### config.mk
export PLATFORM = ihp-sg13g2
export DESIGN_NAME = compare_sequencer
export DESIGN_NICKNAME = d
export VERILOG_FILES = /design/src/rtl/cmp_seq_pkg.sv /design/src/rtl/gt2_slice.sv /design/src/rtl/compare_sequencer.sv
export SDC_FILE = /design/constraint.sdc
export NUM_CORES = 1
export LEC_CHECK = 0
export ABC_AREA = 1
export BUFFER_PORTS_ARGS = -buffer_cell sg13g2_buf_2
export CORE_ASPECT_RATIO = 0.6
export CORE_UTILIZATION = 35
export DETAILED_ROUTE_END_ITERATION = 10
export GPL_TIMING_DRIVEN = 0
export SLEW_MARGIN = 20
export SYNTH_ARGS = -nofsm -noshare
export SYNTH_HDL_FRONTEND = slang
export SYNTH_SLANG_ARGS = --single-unit
### constraint.sdc
create_clock -name clk -period 2.5 [get_ports clk]
set_input_delay 0.375 -clock clk [delete_from_list [all_inputs] [get_ports clk]]
set_output_delay 0.375 -clock clk [all_outputs]
set_load 0.1 [all_outputs]
### src/rtl/cmp_seq_pkg.sv
// Shared types and constants for the multi-cycle magnitude comparator.
// Optional feature macro: CMP_SEQ_EARLY_EXIT_EN.
package cmp_seq_pkg;

  localparam int SLICE_W = 2;

  typedef enum logic [1:0] {
    IDLE = 2'd0,
    RUN  = 2'd1,
    DONE = 2'd2
  } state_t;

endpackage

### src/rtl/gt2_slice.sv
// Combinational 2-bit unsigned greater-than slice.
// Used twice by the sequencer, once per operand order.
module gt2_slice
  import cmp_seq_pkg::*;
(
  input  logic [SLICE_W-1:0] x,
  input  logic [SLICE_W-1:0] y,
  output logic               out
);

  assign out = (x > y);

endmodule

### src/rtl/compare_sequencer.sv
// Walks two operands MSB slice first through a shared 2-bit comparator.
// Macro CMP_SEQ_EARLY_EXIT_EN ends the walk at the first differing slice.
module compare_sequencer
  import cmp_seq_pkg::*;
#(
  parameter int WIDTH = 8
) (
  input  logic             clk,
  input  logic             rst_n,
  input  logic             start,
  input  logic [WIDTH-1:0] a,
  input  logic [WIDTH-1:0] b,
  output logic             busy,
  output logic             done,
  output logic             gt,
  output logic             eq,
  output logic             lt
);

  localparam int N     = WIDTH / SLICE_W;
  localparam int IDX_W = (N > 1) ? $clog2(N) : 1;
  localparam logic [IDX_W-1:0] IDX_TOP = IDX_W'(N - 1);

  state_t             state;
  logic [WIDTH-1:0]   a_s;
  logic [WIDTH-1:0]   b_s;
  logic [IDX_W-1:0]   idx;
  logic               decided;
  logic               dec_gt;

  logic [SLICE_W-1:0] sa;
  logic [SLICE_W-1:0] sb;
  logic               g_ab;
  logic               g_ba;
  logic               hit;
  logic               dec_n;
  logic               gt_n;
  logic               lt_n;
  logic               last;
  logic               go_done;
  logic               accept;

  gt2_slice u_gt_ab (
    .x   (sa),
    .y   (sb),
    .out (g_ab)
  );

  gt2_slice u_gt_ba (
    .x   (sb),
    .y   (sa),
    .out (g_ba)
  );

  // Select the current slice and fold it into the running decision.
  always_comb begin
    sa      = SLICE_W'(a_s >> {idx, 1'b0});
    sb      = SLICE_W'(b_s >> {idx, 1'b0});
    hit     = !decided && (g_ab || g_ba);
    dec_n   = decided || hit;
    gt_n    = decided ? dec_gt : g_ab;
    lt_n    = dec_n && !gt_n;
    last    = (idx == '0);
`ifdef CMP_SEQ_EARLY_EXIT_EN
    go_done = last || hit;
`else
    go_done = last;
`endif
    accept  = start && ((state == IDLE) || (state == DONE));
  end

  // Sequencer FSM with registered handshake and result outputs.
  always_ff @(posedge clk or negedge rst_n) begin
    if (!rst_n) begin
      state   <= IDLE;
      a_s     <= '0;
      b_s     <= '0;
      idx     <= '0;
      decided <= 1'b0;
      dec_gt  <= 1'b0;
      busy    <= 1'b0;
      done    <= 1'b0;
      gt      <= 1'b0;
      eq      <= 1'b0;
      lt      <= 1'b0;
    end else begin
      done <= 1'b0;
      if (accept) begin
        state   <= RUN;
        a_s     <= a;
        b_s     <= b;
        idx     <= IDX_TOP;
        decided <= 1'b0;
        dec_gt  <= 1'b0;
        busy    <= 1'b1;
        gt      <= 1'b0;
        eq      <= 1'b0;
        lt      <= 1'b0;
      end else begin
        case (state)
          IDLE: begin
            state <= IDLE;
          end
          RUN: begin
            decided <= dec_n;
            dec_gt  <= gt_n;
            if (go_done) begin
              state <= DONE;
              busy  <= 1'b0;
              done  <= 1'b1;
              gt    <= gt_n;
              lt    <= lt_n;
              eq    <= !dec_n;
            end else begin
              idx <= idx - 1'b1;
            end
          end
          DONE: begin
            state <= IDLE;
          end
          default: begin
            state <= IDLE;
            busy  <= 1'b0;
          end
        endcase
      end
    end
  end

endmodule
==> reports/qor.yml, run 1 <==
status: "finished, final reports clean"
placed_cell_area_um2: 2790
num_antenna_cells: 0
die_y_um: 101
fmax_mhz: 754
synth.area.top_cells: "dfrbpq_1, mux2_1, nand2_1"
htree_num_levels: 2
clockRootBuffer: "buf_4"
clk_latency_ns: 0.20
synth_largest_area_cell: "dfrbpq_1"
worstHoldStart: "eq"
r2r-start: "state[0]"
core-area_um2: 6590
fin_util_pct: 43.5
crit_type: "register to register"
cts_tree: "done"
drv_fanout: 0
leakage_nw: 250
start_util_pct: 38.1
peakVddDrop_mv: 5.81
slew_violations: 0
rr_endpoint: "b_s[4]"
vias: 1000
cts_buffer_depth: 2
hold_class: "register to register"
finalCritPeriodShare_pct: 53.1
end_kind: "register"
grt_pass1_vias: 1043
syn_area_um2: 2510
worstSetupStartpoint: "state[0]"
r2r_slack_ns: 1.17
cp_max_fo: 8
postCtsSetupBuffers: 0
fin_area_um2: 2870
drive_gt1_share_pct: 35.8
nets: 196
synth_common_cells: "nand2_1, dfrbpq_1, mux2_1, nand2_2, nor2_2"
finalSetupViolCount: 0
grt_first_pass_wirelength_um: 6900
ys.flop_type: "dfrbpq_1"
cellPowerDensity_nw_per_um2: 677
yosysSeqAreaShare_pct: 52.8
skew_ns: 0.00429
hold_viol_final: 0
dpl.hpwl_um: 3540
postSynthAreaPerCell_um2: 18.3
grt_max_degree: 9
endpoint: "b_s[4]"
crit_required_ns: 2.58
drt_first_iter_violations: 101
maxCapViolations: 0
rsz0062_at_grt: "false"
avgRoutedWirePerCell_um: 24.8
grt_usage_pct: 4.47
design.die.area_um2: 14500
critPathLaunchType: "register"
synthDistinctLibCells: 18
rows: 16
syn_inst: 137
clk_pin_slew_ns: 0.05
die_w_um: 144
io_pins: 24
port_buffers: 23
first_pass_iters: 4
tns_ns: 0
numCtsBuffers: 5
vias_per_cell: 5.68
cts_resized: 0
reg2regPathDepth: 7
clock_sinks: 27
finalWirelength_um: 4360
yosysMostFrequentCell: "nand2_1"
num_tap_cells: 0
place.gp.congestion: 0.472
ys_ff_latch: 27
ctsHoldBuffers: 0
syn-num-nets: 156
synth.top_cell.area_share_pct: 52.8
total_power_w: 0.00194
relSlewSlack_pct: 90.2
tightest_slew_ns: 0.246
antenna_found_initial: 0
area_growth_syn_to_layout_pct: 14.3
arrival_ns: 1.41
overflow: 0
drtAntennaViolNets: 0
fin_crit_ns: 1.33
ys_warn_count: 1
drc: 0
## through the flow
stage	setup WS [ns]	cells	hold WS (ns)
6_report	1.17	176	0.295
5_1_grt	1.05	176	0.311
4_1_cts	1.15	176	0.299
3_5_place_dp	0.957	170	0.284
3_3_place_gp	1.38	160	0.280
2_1_floorplan	1.52	137	0.267
## critical path, cell delays in order (launching register included)
cell	delay, ns
dfrbpq_1	0.20
inv_4	0.04
nand2_1	0.04
buf_2	0.09
buf_1	0.21
buf_4	0.17
buf_1	0.23
mux2_1	0.22
## power breakdown
part	switching (W)	internal, W
Clock	0.0000923	0.0000753
Combinational	0.000474	0.000352
Sequential	0.0000813	0.000866
Total	0.000648	0.00129
## how the worst min path moves through the flow
stage | end | depth (start not counted)
2_1_floorplan | dec_gt | 2
3_3_place_gp | dec_gt | 2
3_5_place_dp | eq | 2
4_1_cts | eq | 2
5_1_grt | eq | 2
6_report | eq | 2
## kinds of logic (layout without fill, tap and decap cells)
logic type             after synthesis  count (layout)  share of synthesized area (%)
AOI/OAI and AO/OA                   10              10                           3.69
muxes                               16              16                           11.6
buffers and inverters               13              52                           6.51
and+or+nand+nor                     71              71                           25.5
DFF                                 27              27                           52.8
## flip-flops by register name, indices dropped and copies added (netlist names)
name,count
a_s,8
b_s,8
busy,1
dec_gt,1
decided,1
done,1
eq,1
gt,1
idx,2
lt,1
state,2
## final cells by class
cell class	count	area, µm²
fillers	402	3720
clock inverters	1	5.44
multi-input cells	97	1020
plain buffers	4	92.5
repair buffers	33	281
inverters	9	70.8
clock buffers	5	72.6
flip-flops and latches	27	1320
## per-layer routing
layer	track usage (%)	part of all wire [%]	routed length (µm)
Metal2	10.9	50	2170
Metal5	0	0	0
Metal3	7.53	49	2120
Metal4	0	1.7	76
## placed cells by master (no fill, tap or decap), drive strengths merged
master	n
a21oi	2
a22oi	1
buf	42
dfrbpq	27
inv	10
mux2	16
nand2	45
nand3	7
nor2	12
nor2b	7
o21ai	7
(Power assumes the default switching activity.)
==> run 2: changes to the inputs <==
==> constraint.sdc (replaced) <==
create_clock -name clk -period 1.3 [get_ports clk]
set_input_delay 0.195 -clock clk [delete_from_list [all_inputs] [get_ports clk]]
set_output_delay 0.195 -clock clk [all_outputs]
set_load 0.1 [all_outputs]
==> run 2 against run 1 <==
Count of clock-buffer cells in the layout stayed put. Clock skew is 0.00078 ns higher. Core utilization is 0.083 points higher. First-iteration DRC count is 31% lower. Maximum frequency is 12% higher. Design area is 0.19% higher. Setup slack worse by 1.1 ns. Wire length is 0.34% lower. Final cell count stayed put. Die area stayed put.
==> reports/qor.yml, run 2 (synthesis results as in run 1) <==
wl_metal3_um: 2120
tightest_slew_ns: 0.239
io_pins: 24
port_buffers: 23
hold_viol_final: 0
wl_metal2_um: 2190
nets: 196
fmax_mhz: 844
layoutNonFillerInstCount: 176
antenna_found_initial: 0
core-area_um2: 6590
cts_tree: "done"
dp_cells: 170
leakage_nw: 249
worstHoldStart: "a[4]"
r2r-start: "idx[0]"
rows: 16
layout_common_cells: "nand2_1, buf_2, dfrbpq_1"
clk_pin_slew_ns: 0.05
finalCritPeriodShare_pct: 91.1
avgRoutedWirePerCell_um: 24.7
maxCapViolations: 0
grt_first_pass_wirelength_um: 6910
hold_end: "a_s[4]"
skew_ns: 0.00507
num_antenna_cells: 0
drtAntennaViolNets: 0
placed_cell_area_um2: 2790
place.gp.congestion: 0.472
fin_area_um2: 2870
end_kind: "register"
clock_sinks: 27
fin_crit_ns: 1.18
cts_buffer_depth: 2
top_regs: "a_s (8), b_s (8)"
rsz0062_at_grt: "false"
n_fill_cell: 403
die_w_um: 144
finalSetupViolCount: 0
drv_fanout: 0
design.die.area_um2: 14500
final_common_cell: "nand2_1"
crit_required_ns: 1.37
drt_first_iter_violations: 70
first_pass_iters: 4
vias: 993
num_tap_cells: 0
finalWirelength_um: 4350
status: "finished, final reports clean"
r2r_slack_ns: 0.12
arrival_ns: 1.25
min_path_cells: 2
wl_metal4_um: 38
reg2regPathDepth: 10
grt_pass1_vias: 1044
htree_num_levels: 2
start_util_pct: 38.1
critPathLaunchType: "register"
grt_usage_pct: 4.47
cellPowerDensity_nw_per_um2: 1300
numCtsBuffers: 5
drive_gt1_share_pct: 37.5
overflow: 0
drc: 0
hold_class: "input pin to register"
clk_latency_ns: 0.20
slew_violations: 0
vias_per_cell: 5.64
clockRootBuffer: "buf_4"
grt_max_degree: 9
cp_max_fo: 8
crit_type: "register to register"
dpl.hpwl_um: 3540
rr_endpoint: "dec_gt"
peakVddDrop_mv: 11.2
area_growth_syn_to_layout_pct: 14.5
die_y_um: 101
relSlewSlack_pct: 90.5
[run 2: cell types whose count changed in the layout (fill, tap and decap cells not counted)]
| cell | previous run | this run |
|---|---|---|
| buf_1 | 10 | 7 |
| buf_2 | 24 | 27 |
[run 2: layout make-up]
cell class / instances / area (µm²) / area share, %
Clock buffer: 5 / 72.6 / 2.53
Multi-Input combinational cell: 97 / 1020 / 35.6
Buffer: 4 / 92.5 / 3.22
Sequential cell: 27 / 1320 / 46.1
Clock inverter: 1 / 5.44 / 0.190
Inverter: 9 / 70.8 / 2.46
Timing Repair Buffer: 33 / 287 / 9.98
[run 2: worst max-delay path by stage]
stage,startpoint,slack [ns],end,cells after the start
floorplan,idx[0],0.40,lt,11
global placement,idx[0],0.33,lt,10
detailed placement,start,-0.06,b_s[4],7
CTS,idx[0],0.03,dec_gt,10
global route,idx[0],0.01,dec_gt,10
finish,idx[0],0.12,dec_gt,10
[run 2: report_power, final]
part | switching, W | internal [W] | total (W)
Combinational | 0.000912 | 0.000682 | 0.00159
Sequential | 0.000159 | 0.00167 | 0.00182
Clock | 0.000178 | 0.000145 | 0.000323
Total | 0.00125 | 0.00249 | 0.00374
[run 2: what timing repair did]
| action | in CTS | in global routing |
|---|---|---|
| setup buffers | 0 | 0 |
| gates resized for setup | 1 | 2 |
| setup endpoints to repair | 6 | 11 |
| cloned | 0 | 0 |
| hold buffers | 0 | 0 |
[run 2: per-stage QoR]
stage          power, W  hold WS (ns)  utilization [%]  setup WS, ns  setup TNS [ns]
2_1_floorplan   0.00308         0.267                -         0.395               0
3_3_place_gp    0.00332         0.280             41.2         0.328               0
3_5_place_dp    0.00343         0.284             42.3       -0.0629          -0.348
4_1_cts         0.00376         0.176             43.5        0.0342               0
5_1_grt         0.00397         0.163             43.6        0.0120               0
6_report        0.00374         0.182             43.6         0.116               0
[run 2: worst max-delay path, cell delays in order, from the launching register on]
cell and delay, ns:
dfrbpq_1 0.26, buf_16 0.11, buf_2 0.13, nand2_1 0.07, nand3_1 0.05, nand2_1 0.09, nor2_2 0.10, nor2_2 0.05
nand2_2 0.03, nand2_2 0.06, o21ai_1 0.10
[run 2: per-layer routing]
layer / part of all wire (%) / up-vias / track usage (%)
Metal1: - / 543 / -
Metal2: 50 / 436 / 10.9
Metal3: 49 / 14 / 7.53
Metal4: 0.87 / 0 / 0
Metal5: 0 / - / 0
==> run 3: changes to the inputs <==
--- a/config.mk
+++ b/config.mk
@@ -9,8 +9,9 @@
 export BUFFER_PORTS_ARGS = -buffer_cell sg13g2_buf_2
 export CORE_ASPECT_RATIO = 0.6
 export CORE_UTILIZATION = 35
+export CTS_CLUSTER_SIZE = 7
 export DETAILED_ROUTE_END_ITERATION = 10
-export GPL_TIMING_DRIVEN = 0
+export GPL_ROUTABILITY_DRIVEN = 0
 export SLEW_MARGIN = 20
 export SYNTH_ARGS = -nofsm -noshare
 export SYNTH_HDL_FRONTEND = slang
==> run 3 against run 2 <==
Non-clock buffer count fell by 4. Maximum frequency rose by 3.2%. Sequential power barely moved. Clock skew down 0.0015 ns. Core utilization fell by 1.5 points. Final cell count is 2.3% lower. Wire length shrank 2.8%. Clock power fell by 3%. Register-to-register slack better by 0.04 ns. Critical endpoint is now eq.
==> reports/qor.yml, run 3 (synthesis results as in run 1) <==
end_kind: "register"
rsz0062_at_grt: "false"
peakVddDrop_mv: 11.5
die_y_um: 101
clk_pin_slew_ns: 0.05
cts_tree: "done"
arrival_ns: 1.21
crit_path_max_incr_delay_ns: 0.26
cts_resized: 0
wl_metal4_um: 56
drc: 0
crit_type: "register to register"
final_common_cell: "nand2_1"
num_antenna_cells: 0
area_growth_syn_to_layout_pct: 10.6
relSlewSlack_pct: 91.2
design.die.area_um2: 14500
vias_per_cell: 5.70
grt_max_degree: 9
drv_fanout: 0
tns_ns: 0
wl_metal2_um: 2220
critPathMostFrequentCell: "nand2_1"
hold_viol_final: 0
clockPowerShare_pct: 8.6
path_cells: "buf_1, nand2_1, nand3_1, nand2_1, nand2_1, nor2b_2, nand2_2, o21ai_1"
htree_num_levels: 2
maxCapViolations: 0
top_regs: "a_s (8), b_s (8)"
grt_first_pass_wirelength_um: 6900
fin_area_um2: 2770
layout_common_cells: "nand2_1, dfrbpq_1, buf_2"
core-area_um2: 6590
p_int_w: 0.00240
dpl.hpwl_um: 3510
critPathBufInv: 1
slew_violations: 0
critPathLaunchType: "register"
drt_first_iter_violations: 63
vias: 980
cellPowerDensity_nw_per_um2: 1300
die_w_um: 144
grt_usage_pct: 4.37
start_util_pct: 38.1
fin_crit_ns: 1.15
nets: 192
drtAntennaViolNets: 0
finalSetupViolCount: 0
io_pins: 24
switchingPower_w: 0.00122
clock_sinks: 27
avgRoutedWirePerCell_um: 24.6
cp_max_fo: 7
sw_frac_of_total_pct: 33.7
tightest_slew_ns: 0.221
p_comb_share_pct: 40.3
ctsHoldBuffers: 0
fmax_mhz: 871
drive_gt1_share_pct: 34.3
hold_class: "input pin to register"
rows: 16
status: "finished, final reports clean"
clockRootBuffer: "buf_4"
clk_latency_ns: 0.19
antenna_found_initial: 0
finalCritPeriodShare_pct: 88.3
finalWirelength_um: 4230
cpMaxStageDelayCell: "dfrbpq_1"
grt_pass1_vias: 1073
num_tap_cells: 0
numCtsBuffers: 5
port_buffers: 23
first_pass_iters: 4
seqPwrFrac_pct: 51.1
placed_cell_area_um2: 2700
postCtsSetupBuffers: 0
overflow: 0
path_delay_family: "simple AND/OR/NAND/NOR gates"
leakage_nw: 257
skew_ns: 0.00359
wl_metal3_um: 1960
crit_required_ns: 1.36
cts_buffer_depth: 2
-- run 3: final timing paths --
| check | from | to | slack (ns) | cells past startpoint |
|---|---|---|---|---|
| hold / removal | a[5] | a_s[5] | 0.19 | 2 |
| min in group asynchronous | rst_n | b_s[0] | 0.24 | 1 |
| max in group asynchronous | rst_n | b_s[6] | 0.77 | 2 |
| setup / recovery | idx[0] | eq | 0.15 | 8 |
| setup reg to reg | idx[0] | eq | 0.15 | 8 |
| hold reg to reg | lt | lt | 0.30 | 2 |
-- run 3: routing by layer --
layer	vias to the layer above	GRT usage [%]	share of wire [%]
Metal5	-	0	0
Metal4	0	0	1.3
Metal3	16	7.15	46
Metal2	431	10.9	52
Metal1	533	-	-
-- run 3: final cells by class --
| cell class | instances | area, µm² |
|---|---|---|
| clock buffer | 5 | 72.6 |
| inverter | 9 | 70.8 |
| sequential | 27 | 1320 |
| multi-input combinational | 97 | 1020 |
| fill | 387 | 3820 |
| clock inverter | 1 | 5.44 |
| timing repair buffer | 33 | 281 |
-- run 3: power by group through the flow --
stage | registers (W) | logic, W | clock network [W]
CTS | 0.00186 | 0.00146 | 0.000323
detailed placement | 0.00187 | 0.00145 | 0
global route | 0.00188 | 0.00160 | 0.000354
global placement | 0.00186 | 0.00139 | 0
floorplan | 0.00199 | 0.00109 | 0
finish | 0.00185 | 0.00145 | 0.000312
-- run 3: per-stage QoR --
| step | util (%) | power [W] | instances | hold WS [ns] | setup WS (ns) |
|---|---|---|---|---|---|
| finish | 42.1 | 0.00361 | 172 | 0.189 | 0.152 |
| global route | 42.1 | 0.00384 | 172 | 0.173 | 0.0538 |
| CTS | 42.1 | 0.00364 | 172 | 0.180 | 0.140 |
| detailed placement | 40.9 | 0.00332 | 166 | 0.293 | 0.149 |
| global placement | 40.9 | 0.00325 | 166 | 0.282 | 0.219 |
| floorplan | - | 0.00308 | 137 | 0.267 | 0.395 |
